`config.mk`:
```
export PLATFORM = asap7
export DESIGN_NAME = alarm_fsm
export DESIGN_NICKNAME = d
export VERILOG_FILES = /design/src/rtl/alarm_fsm.sv
export SDC_FILE = /design/constraint.sdc
export NUM_CORES = 1
export LEC_CHECK = 0
export ABC_AREA = 1
export BUFFER_PORTS_ARGS = -buffer_cell BUFx4_ASAP7_75t_R
export CORE_ASPECT_RATIO = 1.1
export CORE_UTILIZATION = 30
export CORNER = BC
export CTS_BUF_LIST = BUFx16f_ASAP7_75t_R
export DETAILED_ROUTE_END_ITERATION = 10
export GPL_ROUTABILITY_DRIVEN = 0
export SYNTH_ARGS = -nofsm -noshare
export SYNTH_HDL_FRONTEND = slang
export SYNTH_SLANG_ARGS = --single-unit
```
`constraint.sdc`:
```
# times in ps, capacitances in fF
create_clock -name clock -period 290 [get_ports clock]
set_input_delay 29 -clock clock [delete_from_list [all_inputs] [get_ports clock]]
set_output_delay 29 -clock clock [all_outputs]
set_load 2 [all_outputs]
```
`src/rtl/alarm_fsm.sv`:
```
// Car alarm sequencer: arms after the driver leaves, sounds on intrusion,
// and issues interval load requests to an external countdown timer.
module alarm_fsm #(
  parameter logic [3:0] T_ARM_DELAY       = 4'd6,
  parameter logic [3:0] T_DRIVER_DELAY    = 4'd8,
  parameter logic [3:0] T_PASSENGER_DELAY = 4'd15,
  parameter logic [3:0] T_ALARM_ON        = 4'd10
) (
  input  logic       clock,
  input  logic       reset,
  input  logic       ignition,
  input  logic       door_driver,
  input  logic       door_pass,
  input  logic       reprogram,
  input  logic [1:0] time_param_sel,
  input  logic [3:0] time_value,
  input  logic       expired,
  input  logic       one_hz_enable,
  output logic       start_timer,
  output logic [3:0] value,
  output logic       siren,
  output logic       status_led,
  output logic [2:0] fsm_state
);

  typedef enum logic [2:0] {
    DISARMED       = 3'd0,
    WAIT_DRV_OPEN  = 3'd1,
    WAIT_DRV_CLOSE = 3'd2,
    ARM_DELAY      = 3'd3,
    ARMED          = 3'd4,
    TRIGGERED      = 3'd5,
    SOUND_ALARM    = 3'd6,
    SOUND_HOLD     = 3'd7
  } state_t;

  state_t     state;
  state_t     next_state;
  logic [3:0] slot_arm;
  logic [3:0] slot_drv;
  logic [3:0] slot_pass;
  logic [3:0] slot_hold;
  logic       start_second;
  logic       any_door;
  logic       qual_expired;
  logic       timed_next;
  logic       entering;
  logic       start_timer_next;
  logic       start_second_next;
  logic [3:0] value_next;
  logic       siren_next;
  logic       status_led_next;

  assign any_door     = door_driver | door_pass;
  // A pulse arriving while we are still requesting a load belongs to an older countdown.
  assign qual_expired = expired & ~start_timer;
  assign fsm_state    = state;

  // Interval slots; writing zero restores the slot's built-in default.
  always_ff @(posedge clock or posedge reset) begin
    if (reset) begin
      slot_arm  <= T_ARM_DELAY;
      slot_drv  <= T_DRIVER_DELAY;
      slot_pass <= T_PASSENGER_DELAY;
      slot_hold <= T_ALARM_ON;
    end else if (reprogram) begin
      case (time_param_sel)
        2'd0:    slot_arm  <= (time_value == 4'd0) ? T_ARM_DELAY       : time_value;
        2'd1:    slot_drv  <= (time_value == 4'd0) ? T_DRIVER_DELAY    : time_value;
        2'd2:    slot_pass <= (time_value == 4'd0) ? T_PASSENGER_DELAY : time_value;
        default: slot_hold <= (time_value == 4'd0) ? T_ALARM_ON        : time_value;
      endcase
    end
  end

  always_ff @(posedge clock or posedge reset) begin
    if (reset) begin
      state        <= DISARMED;
      start_timer  <= 1'b0;
      start_second <= 1'b0;
      value        <= 4'd0;
      siren        <= 1'b0;
      status_led   <= 1'b0;
    end else begin
      state        <= next_state;
      start_timer  <= start_timer_next;
      start_second <= start_second_next;
      value        <= value_next;
      siren        <= siren_next;
      status_led   <= status_led_next;
    end
  end

  always_comb begin
    next_state        = state;
    timed_next        = 1'b0;
    entering          = 1'b0;
    start_timer_next  = 1'b0;
    start_second_next = 1'b0;
    value_next        = 4'd0;
    siren_next        = 1'b0;
    status_led_next   = 1'b1;

    if (ignition) begin
      next_state = DISARMED;
    end else if (reprogram) begin
      next_state = ARMED;
    end else begin
      case (state)
        DISARMED:       next_state = WAIT_DRV_OPEN;
        WAIT_DRV_OPEN:  if (door_driver)  next_state = WAIT_DRV_CLOSE;
        WAIT_DRV_CLOSE: if (!door_driver) next_state = ARM_DELAY;
        ARM_DELAY: begin
          if (any_door)          next_state = WAIT_DRV_CLOSE;
          else if (qual_expired) next_state = ARMED;
        end
        ARMED:          if (any_door) next_state = TRIGGERED;
        TRIGGERED:      if (qual_expired) next_state = SOUND_ALARM;
        SOUND_ALARM:    if (!any_door) next_state = SOUND_HOLD;
        SOUND_HOLD: begin
          if (any_door)          next_state = SOUND_ALARM;
          else if (qual_expired) next_state = ARMED;
        end
        default:        next_state = DISARMED;
      endcase
    end

    timed_next = (next_state == ARM_DELAY) || (next_state == TRIGGERED) ||
                 (next_state == SOUND_HOLD);
    entering   = timed_next && (next_state != state);

    // The load request spans two cycles so it survives the timer's own DONE cycle.
    if (entering) begin
      start_timer_next  = 1'b1;
      start_second_next = 1'b1;
      case (next_state)
        ARM_DELAY: value_next = slot_arm;
        TRIGGERED: value_next = door_driver ? slot_drv : slot_pass;
        default:   value_next = slot_hold;
      endcase
    end else if (timed_next) begin
      start_timer_next = start_second;
      value_next       = value;
    end

    siren_next = (next_state == SOUND_ALARM) || (next_state == SOUND_HOLD);

    case (next_state)
      DISARMED: status_led_next = 1'b0;
      ARMED:    status_led_next = one_hz_enable;
      default:  status_led_next = 1'b1;
    endcase
  end

endmodule

```
After elaboration in Yosys (flattened, before gate mapping)
Cells that the tools add are included.
{ "word_totals": {"elab_cells": 66, "reg_bits": 27} }
{ "op_classes": {"n_eq_ne": 16, "bitwise_logic": 4, "n_mux": 23, "n_reduce_logical": 13} }
{ "ops": {"columns": ["op", "count"], "rows": [
  ["two-way mux 3 bit", 10],
  ["two-way mux 4 bit", 7],
  ["== test 3 bit, second input constant", 8],
  ["one-hot mux 3 bit (8 select lines)", 1],
  ["== test 3 x 2 -> 1 bit, second input constant", 3],
  ["one-hot mux 4 bit (2 select lines)", 1],
  ["AND reduction 2 bit", 4],
  ["logical NOT 3 bit", 2],
  ["logical NOT 4 bit", 1],
  ["== test 3 x 1 -> 1 bit, second input constant", 1],
  ["logical OR 1 bit", 3],
  ["two-way mux 1 bit", 3],
  ["!= test 3 bit", 1],
  ["OR reduction 3 bit", 1],
  ["== test 2 x 1 -> 1 bit, second input constant", 1],
  ["== test 2 bit, second input constant", 1],
  ["logical NOT 2 bit", 1],
  ["!= test 2 x 1 -> 1 bit, second input constant", 1],
  ["inverter 1 bit", 2],
  ["one-hot mux 1 bit (2 select lines)", 1],
  ["AND 1 bit", 1],
  ["logical AND 1 bit", 1],
  ["OR 1 bit", 1]
]} }

Depth between registers and ports, before layout
Gate-level depths: netlist of the first run.
{ "depth": {"ltp_word": 12, "mapped_depth": 12, "depth_no_buf": 11} }

Least setup slack after synthesis of the first run
OpenSTA, ideal clock, no wires.
{ "synth_path": {"kind": "register to register", "from": "register state[1] (netlist: fsm_state[1])", "to": "register value[0]", "setup_slack_ps": 68.5, "path_buffers": 1, "arrival_ps": 206.4, "path_stages_with_launch": 11, "t_required_ps": 274.9, "path_cell_list": "DFFASRHQNx1 -> BUFx12f -> INVx11 -> NOR2x1 -> INVx2 -> NOR2x2 -> OAI21x1 -> AO21x2 -> AOI21x1 -> OAI21x1 -> NAND2x1"} }
{ "synth_via": {"elab_chain_len": 10, "word_cells_on_any_way": 29, "cone_classes": "eq/ne (12); mux (13); reduce/logical (4)"} }
{ "synth_lines": {"columns": ["element", "line", "rtl"], "rows": [
  ["from (decl)", "37", "state_t state;"],
  ["from (signal assigned)", "85", "state <= next_state;"],
  ["two-way mux 3 bit", "115, 122", null],
  ["two-way mux 3 bit, on equally long branches", "121, 114", null],
  ["one-hot mux 3 bit (8 select lines)", "109", "case (state)"],
  ["two-way mux 3 bit", "106", "end else if (reprogram) begin"],
  ["two-way mux 3 bit", "104", "if (ignition) begin"],
  ["== test 3 x 2 -> 1 bit or == test 3 bit (tied branches)", "128", "timed_next = (next_state == ARM_DELAY) || (next_state == TRIGGERED) ||"],
  ["logical OR 1 bit (2 in series)", "128", null],
  ["logical AND 1 bit (*)", "130", "entering = timed_next && (next_state != state);"],
  ["via entering", "47", "logic entering;"],
  ["!= test 2 x 1 -> 1 bit (no line) or two-way mux 4 bit (tied branches)", null, null],
  ["to (signal assigned)", "88", "value <= value_next;"],
  ["to (decl)", "20", "output logic [3:0] value,"]
]} }
Mark *: on every way through the listed nets, which the timed path passes. The rest lies on a longest branch.
A chain may end at the register's enable or synchronous reset.

Worst setup path in the final report of the first run
{ "layout_path": {"from": "register state[0] (netlist: fsm_state[0])", "to": "register value[3]"} }
{ "layout_via": {"elab_chain_len": 10, "word_cells_on_any_way": 29, "cone_classes": "eq/ne (12); mux (13); reduce/logical (4)"} }
{ "layout_lines": {"columns": ["element", "line", "rtl"], "rows": [
  ["two-way mux 3 bit", "115, 122", null],
  ["two-way mux 3 bit, on equally long branches", "121, 114", null],
  ["one-hot mux 3 bit (8 select lines) (*)", "109", null],
  ["two-way mux 3 bit (*)", "106", null],
  ["two-way mux 3 bit (*)", "104", null],
  ["via next_state[0]", "38", "state_t next_state;"],
  ["== test 3 x 2 -> 1 bit or == test 3 bit (tied branches)", "128", null],
  ["logical OR 1 bit (2 in series)", "128", null],
  ["logical AND 1 bit (*)", "130", null],
  ["via entering", "47", null],
  ["!= test 2 x 1 -> 1 bit (no line) or two-way mux 4 bit (tied branches)", null, null]
]} }
Marks and branches as above.

==> results of run 1 <==
power breakdown:
| part | total (uW) | switching [uW] | internal [uW] |
|---|---|---|---|
| registers | 138 | 11.0 | 127 |
| clock network | 145 | 49.8 | 95.4 |
| logic | 104 | 62.2 | 42.3 |
cells in the mapped netlist (all sizes together):
cell,n
INV,42
NOR2,36
DFFASRHQN,27
NAND2,20
AOI21,17
AO21,16
NAND3,15
OAI21,14
AND3,10
AND2,7
BUF,6
NOR3,2
AO221,1
OA21,1
TIEHI,1
XOR2,1
cell families (layout without fill, tap and decap cells):
logic type	Yosys count	after routing	synth area share (%)
xor+xnor	1	1	0.566
simple gates	90	90	34.1
other cells	1	27	0.154
flops	27	27	36.1
buf+inv	48	73	10.5
compound gates	49	49	18.6
stage by stage:
step	std cells	instance area, sq um	setup WS, ps	hold WS (ps)	util [%]
3_5_place_dp	337	33.5	46.7	36.6	36.3
5_1_grt	341	34.5	34.8	19.4	37.4
3_3_place_gp	337	33.5	47.2	36.6	36.3
4_1_cts	341	34.5	44.1	19.7	37.4
6_report	341	34.5	42.5	20.8	37.4
2_1_floorplan	242	29.5	68.5	31.9	-
worst paths after layout:
check / end / slack, ps / cells after the start
setup / recovery: value[3] / 42 / 10
setup reg to reg: value[3] / 42 / 10
min in group asynchronous: slot_hold[2] / 34 / 2
hold reg to reg: start_timer / 36 / 1
hold / removal: status_led / 21 / 2
max in group asynchronous: siren / 196 / 3
area by class of cell:
type	count	area [sq um]
Clock inverter	1	0.0437
Timing Repair Buffer	27	2.70
Fill cell	474	57.7
Tie cell	27	1.18
Tap cell	74	2.16
Inverter	42	2.16
Sequential cell	27	10.2
Clock buffer	3	0.962
Multi-Input combinational cell	140	15.1
flip-flops by register name, summed over array words and instances (netlist names):
register,count
slot_arm,4
slot_drv,4
slot_hold,4
slot_pass,4
value,4
fsm_state,3
siren,1
start_second,1
start_timer,1
status_led,1
per-layer routing:
layer / track usage, % / vias to the layer above / part of all wire (%) / wire length, um
M7: 0 / - / 0 / 0
M6: 0 / 0 / 0 / 0
M5: 1.84 / 0 / 3.9 / 19
M4: 1.25 / 14 / 6.0 / 29
M3: 9.18 / 64 / 51 / 245
M2: 10.2 / 997 / 39 / 188
M1: - / 750 / - / -
==> impl_metrics.csv, run 1 <==
group,metric,value,unit
routing,ant_nets,0,
timing,fin_crit_sh,85.4,%
synth,yosysUniqueCellTypes,27,
pwr,leakagePower,0.0172,uW
global_routing,grt_pass1_wl,807,um
min_path,hold_class,"in2reg",
routing,num_vias,1825,
pwr,power_density,11200,mW/mm^2
cts,cts-root-buf,"BUFx16f",
cts,postCtsHoldBufs,0,
synth,synth_top_area_cell,"DFFASRHQNx1",
synth,yosys.area.top_type_share,36.1,%
synth,synth_warnings,1,
routing,dr.pass1.iters,3,
critical_path,cp_max_fo,6,
cts,clk_pin_slew,9,ps
critical_path,crit_path_frequent_cell,"AOI21x1",
cts,cts_setup_buffers,0,
global_routing,overflow,0,
routing,drt-total-wl,483,um
cts,cts_buffer_depth,2,
routing,drtIter0Drc,42,
die,core_area,92.2,sq um
cells_and_area,layout_common_cells,"INVx1 (36), NOR2x1 (32), DFFASRHQNx1 (27), TIEHIx1 (27), BUFx4 (23)",
timing,skew,1.51,ps
critical_path,worstPathCellList,"AND2x4, INVx1, AOI21x1, NAND2x2, NOR2x2, XOR2x2, INVx2, AOI21x1, OAI21x1, NAND2x1",
timing,hold_violations,0,
critical_path,slowest_stage,"DFFASRHQNx1",
cells_and_area,drive_gt1_share,20.2,%
timing,max_slew.worst_pin.slew,128,ps
critical_path,crit_buf_inv,2,
critical_path,crit_start,"fsm_state[0]",
synth,synth_seq_area_share,36.1,%
routing,wl_per_cell,1.42,um
synth,ys_ff_latch,27,
critical_path,max_stage_delay,71,ps
critical_path,cp_data_required_time,305,ps
timing,rsz0062_at_grt,"false",
global_routing,track_usage,4.59,%
timing,fmax,4.04,GHz
die,die_h,12.2,um
cells_and_area,area_delta_synth_final,21.8,%
critical_path,startpoint_type,"flip-flop",
timing,fin_crit,248,ps
critical_path,critPathArrivalTime,262,ps
flow_run,drv_cap,0,
min_path,min_from,"one_hz_enable",
synth,synth.cell_area,28.3,sq um
cells_and_area,layout.nets,282,
timing,slew_headroom,60.0,%
critical_path,critPathCaptureType,"flip-flop",
cts,cts.sinks,27,
global_routing,grt_max_degree,18,
timing,slew_violations,0,
die,num_io_pins,24,
synth,synthTopCellsByArea,"DFFASRHQNx1 (36%), NOR2x1 (9.9%), NAND3x1 (7.9%), AOI21x1 (7.0%), OAI21x1 (5.8%)",
timing,setup_violations,0,
die,die_x,11.3,um
place,dp_hpwl,398,um
routing,drc,0,
routing,via_per_inst,5.35,
run_status,status,"complete, no violations",
critical_path,worstSetupPathType,"reg2reg",
pwr,power,387,uW
synth,syn_area_per_cell,0.131,sq um
critical_path,reg2reg_from,"fsm_state[0]",
cts,clk_latency,29,ps
global_routing,grt_pass1_vias,1774,
cells_and_area,final_common_cell,"INVx1",
cts,cts.htree.levels,1,
die,die-area,137,sq um
cts,post_cts_resized,0,
cells_and_area,antenna_cells,0,
critical_path,critical_path.top_delay_family,"flip-flops",
die,rows,37,
die,start_util,30.7,%
place,portBuffers,23,
synth,synthCells,216,
cts,numCtsBuffers,3,
timing,finalSetupTns,0,ps
pwr,ir_drop,0.00350,V
cts,cts_tree,"done",
(Power assumes the default switching activity.)
==> run 2, diff against run 1 <==
- CTS_BUF_LIST: BUFx16f_ASAP7_75t_R -> BUFx8_ASAP7_75t_R
==> impl_metrics.csv, run 2 (same netlist as run 1, synthesis figures left out) <==
group,metric,value,unit
cells_and_area,area_delta_synth_final,20.3,%
routing,via_per_inst,5.33,
pwr,ir_drop,0.00286,V
cts,cts-root-buf,"BUFx8",
place,preCtsSetupSlack,46.7,ps
global_routing,grt_pass1_wl,804,um
global_routing,grt_use_m4,1.07,%
timing,skew,2.43,ps
global_routing,grt_max_degree,18,
global_routing,track_usage,4.55,%
global_routing,m3_usage,9.27,%
die,die_h,12.2,um
run_status,status,"complete, no violations",
cts,clk_latency,36,ps
global_routing,m2_usage,10.0,%
timing,fin_crit,247,ps
timing,max_slew.worst_pin.slew,128,ps
timing,fmax,4.05,GHz
timing,fin_crit_sh,85.2,%
cells_and_area,final_common_cell,"INVx1",
cells_and_area,layout.nets,282,
die,start_util,30.7,%
critical_path,crit_path_frequent_cell,"AOI21x1",
cts,cts.sinks,27,
cts,cts_setup_buffers,0,
timing,hold_ws,13.8,ps
routing,ant_nets,0,
die,num_io_pins,24,
min_path,hold_class,"in2reg",
die,rows,37,
routing,drt-total-wl,479,um
timing,slew_headroom,59.9,%
pwr,power_density,9750,mW/mm^2
routing,dr.pass1.iters,3,
pwr,leakagePower,0.0167,uW
cts,cts.htree.levels,1,
timing,finalSetupTns,0,ps
cells_and_area,drive_gt1_share,20.2,%
global_routing,overflow,0,
critical_path,cp_max_fo,6,
critical_path,cp_data_required_time,311,ps
timing,setup_violations,0,
global_routing,busiest_layer,"M2",
critical_path,max_stage_delay,72,ps
global_routing,grt_pass1_vias,1782,
timing,finalWorstSetupSlack,42.8,ps
die,die_x,11.3,um
timing,hold_violations,0,
cells_and_area,fill_cells,476,
place,dp_hpwl,398,um
timing,slew_violations,0,
routing,wl_per_cell,1.40,um
pwr,power,332,uW
die,core_area,92.2,sq um
critical_path,worstPathCellList,"AND2x4, INVx1, AOI21x1, NAND2x2, NOR2x2, XOR2x2, INVx2, AOI21x1, OAI21x1, NAND2x1",
cells_and_area,antenna_cells,0,
place,portBuffers,23,
cts,cts_tree,"done",
critical_path,startpoint_type,"flip-flop",
routing,drc,0,
timing,rsz0062_at_grt,"false",
routing,drtIter0Drc,48,
critical_path,worstSetupPathType,"reg2reg",
cells_and_area,layout_common_cells,"INVx1 (36), NOR2x1 (32), DFFASRHQNx1 (27), TIEHIx1 (27), BUFx4 (23)",
cts,post_cts_resized,0,
critical_path,critPathArrivalTime,268,ps
critical_path,slowest_stage,"DFFASRHQNx1",
cts,clk_pin_slew,14,ps
cts,numCtsBuffers,3,
critical_path,critPathCaptureType,"flip-flop",
routing,num_vias,1816,
cts,cts_buffer_depth,2,
cts,postCtsHoldBufs,0,
flow_run,drv_cap,0,
die,die-area,137,sq um
## run 2: cell types whose count changed in the layout (fill, tap and decap cells not counted)
| cell | delta |
|---|---|
| BUFx16f | -3 |
| BUFx8 | +3 |
## run 2: power breakdown
part           internal, uW  switching [uW]  total [uW]
clock network          48.0            42.7        90.7
logic                  42.3            62.1         104
registers               126            11.0         137
total                   216             116         332
## run 2: path summary, 6_finish.rpt
path	start	to	slack [ps]	cells after the start
worst min-delay path	one_hz_enable	status_led	14	2
min in group asynchronous	reset	slot_hold[2]	27	2
worst max register to register	fsm_state[0]	value[3]	43	10
worst min register to register	start_second	start_timer	36	1
worst max-delay path	fsm_state[0]	value[3]	43	10
max in group asynchronous	reset	siren	203	3
## run 2: metrics by stage
stage                     instance area, sq um  std cells  util [%]
after floorplan                           29.5        242         -
after global placement                    33.5        337      36.3
after detailed placement                  33.5        337      36.3
after CTS                                 34.1        341      37.0
after global routing                      34.1        341      37.0
final                                     34.1        341      37.0
## run 2: metal layers
layer	share of wire [%]	routed length, um
M6	0	0
M5	4.0	19
M4	5.8	28
M3	51	246
M2	38	184
M7	0	0
## run 2: cell type report
| class | instances | area [sq um] | area share (%) |
|---|---|---|---|
| tap | 74 | 2.16 | 6.33 |
| clock inverter | 1 | 0.0437 | 0.128 |
| sequential | 27 | 10.2 | 30.0 |
| inverter | 42 | 2.16 | 6.33 |
| clock buffer | 3 | 0.525 | 1.54 |
| multi-input combinational | 140 | 15.1 | 44.3 |
| tie | 27 | 1.18 | 3.46 |
| timing repair buffer | 27 | 2.70 | 7.91 |
## run 2: worst max-delay path, delay by kind of cell (launching register included)
kind	cells	cell delay, ps
flip-flops	1	72
AND/OR/NAND/NOR	4	67
AO/OA/AOI/OAI	3	48
XOR/XNOR	1	30
buffers and inverters	2	14
==> run 3, diff against run 2 <==
- ABC_AREA: 1 -> default
- CORE_MARGIN: default -> 0.75
==> impl_metrics.csv, run 3 <==
group,metric,value,unit
cells_and_area,fill_cells,396,
cells_and_area,final_util,37.4,%
critical_path,worstSetupPathType,"reg2reg",
min_path,holdPathEnd,"slot_arm[3]",
timing,finalWorstSetupSlack,60.9,ps
routing,drc,0,
critical_path,critPathArrivalTime,251,ps
place,dp_hpwl,344,um
synth,synthTopCellsByArea,"DFFASRHQNx1 (44%), NAND2x1 (9.3%), OA21x2 (7.8%), AOI21x1 (6.0%), INVx1 (4.3%)",
cts,post_cts_resized,0,
routing,m4_length,28,um
critical_path,r2r-end,"value[3]",
global_routing,grt_max_degree,17,
synth,synth_flop_cell,"DFFASRHQNx1",
die,start_util,30.4,%
cts,clk_pin_slew,14,ps
critical_path,reg2reg_slack,61,ps
pwr,ir_drop,0.00268,V
global_routing,grt_pass1_wl,733,um
die,rows,34,
routing,drtIter0Drc,43,
synth,yosys.area.top_type_share,43.5,%
timing,slew_headroom,70.9,%
routing,wl_m3,207,um
place,placed_area,28.3,sq um
cells_and_area,fin_area,28.9,sq um
synth,synth_seq_area_share,43.5,%
pwr,power_density,11100,mW/mm^2
synth,async_flop_share,100,%
synth,synthCells,170,
routing,drt-total-wl,428,um
cells_and_area,seq_area,10.2,sq um
timing,rsz0062_at_grt,"false",
min_path,hold_class,"in2reg",
critical_path,reg2reg_from,"fsm_state[1]",
cts,numCtsBuffers,3,
global_routing,overflow,0,
routing,dr.pass1.iters,4,
global_routing,track_usage,5.40,%
synth,syn_area_per_cell,0.138,sq um
cells_and_area,layout_common_cells,"DFFASRHQNx1 (27), TIEHIx1 (27), NAND2x1 (25)",
cts,cts.sinks,27,
die,die-area,107,sq um
cells_and_area,layout.nets,232,
cts,cts.htree.levels,1,
critical_path,reg2regPathDepth,5,
routing,wl_m2,175,um
pwr,leakagePower,0.0142,uW
routing,wl_per_cell,1.50,um
global_routing,grt_pass1_vias,1561,
cts,cts_tree,"done",
run_status,status,"complete, no violations",
critical_path,cp_max_fo,12,
cts,postCtsHoldBufs,0,
timing,setup_violations,0,
min_path,hold_path_depth,2,
synth,synth_most_common_cell,"DFFASRHQNx1",
synth,ys_ff_latch,27,
cts,clk_latency,36,ps
cells_and_area,area_delta_synth_final,22.9,%
die,num_io_pins,24,
cts,cts_buffer_depth,2,
place,portBuffers,23,
cells_and_area,antenna_cells,0,
timing,finalSetupTns,0,ps
synth,synthTopCellsByCount,"DFFASRHQNx1 (27), NAND2x1 (25), INVx1 (23)",
timing,fin_crit,229,ps
min_path,min_from,"time_value[3]",
timing,skew,1.93,ps
critical_path,cp_data_required_time,312,ps
synth,synth.cell_area,23.5,sq um
cts,cts_setup_buffers,0,
critical_path,critPathCaptureType,"flip-flop",
die,die_h,10.8,um
critical_path,startpoint_type,"flip-flop",
flow_run,drv_cap,0,
synth,synth_top_area_cell,"DFFASRHQNx1",
timing,max_slew.worst_pin.slew,93.0,ps
cts,cts-root-buf,"BUFx8",
routing,num_vias,1595,
timing,slew_violations,0,
timing,fin_crit_sh,79.0,%
cells_and_area,multi_input_area,11.2,sq um
die,die_x,9.94,um
place,preCtsSetupSlack,65.8,ps
synth,yosysUniqueCellTypes,32,
die,core_area,77.3,sq um
cells_and_area,drive_gt1_share,31.8,%
timing,fmax,4.37,GHz
timing,hold_violations,0,
routing,via_per_inst,5.60,
routing,ant_nets,0,
synth,synth_warnings,1,
run 3: how the worst max path moves through the flow:
stage                 start       end
3_5_place_dp   fsm_state[1]  value[3]
4_1_cts        fsm_state[1]  value[0]
6_report       fsm_state[1]  value[3]
5_1_grt        fsm_state[1]  value[3]
3_3_place_gp   fsm_state[1]  value[3]
2_1_floorplan  fsm_state[0]  value[0]
run 3: kinds of logic after synthesis:
kind of cell           share of synthesized area, %
other                                         0.186
AND/OR/NAND/NOR                                23.4
buffers and inverters                          8.49
AO/OA/AOI/OAI                                  24.4
flip-flops                                     43.5
run 3: power breakdown:
group          switching [uW]  internal [uW]
registers                14.2            132
logic                    41.3           42.9
clock network            43.5           48.0
total                    99.0            223
run 3: stage by stage:
step / total power [uW] / hold WS, ps / instances
final: 322 / 13.5 / 285
after global routing: 334 / 12.9 / 285
after CTS: 324 / 13.5 / 285
after detailed placement: 233 / 39.3 / 281
after global placement: 233 / 39.2 / 281
after floorplan: 216 / 33.9 / 196
run 3: final cells by class:
type / instances / area share, %
well taps: 68 / 6.86
clock inverters: 1 / 0.151
multi-input cells: 108 / 38.9
inverters: 27 / 4.39
clock buffers: 3 / 1.82
flip-flops and latches: 27 / 35.4
tie cells: 27 / 4.08
repair buffers: 24 / 8.42
run 3: worst max-delay path: stages, from the launching register on:
cell and delay (ps):
DFFASRHQNx1 63, OR5x1 42, AO21x2 35, AOI211x1 31, AND2x4 21, AO32x2 21
run 3: per-layer routing:
layer  vias to the layer above  GRT usage [%]  share of wire [%]
M7                           -              0                  0
M6                           0              0                  0
M5                           0           1.83                3.7
M4                          19           1.44                6.5
M3                          77           10.9                 48
M2                         861           12.2                 41
M1                         638              -                  -
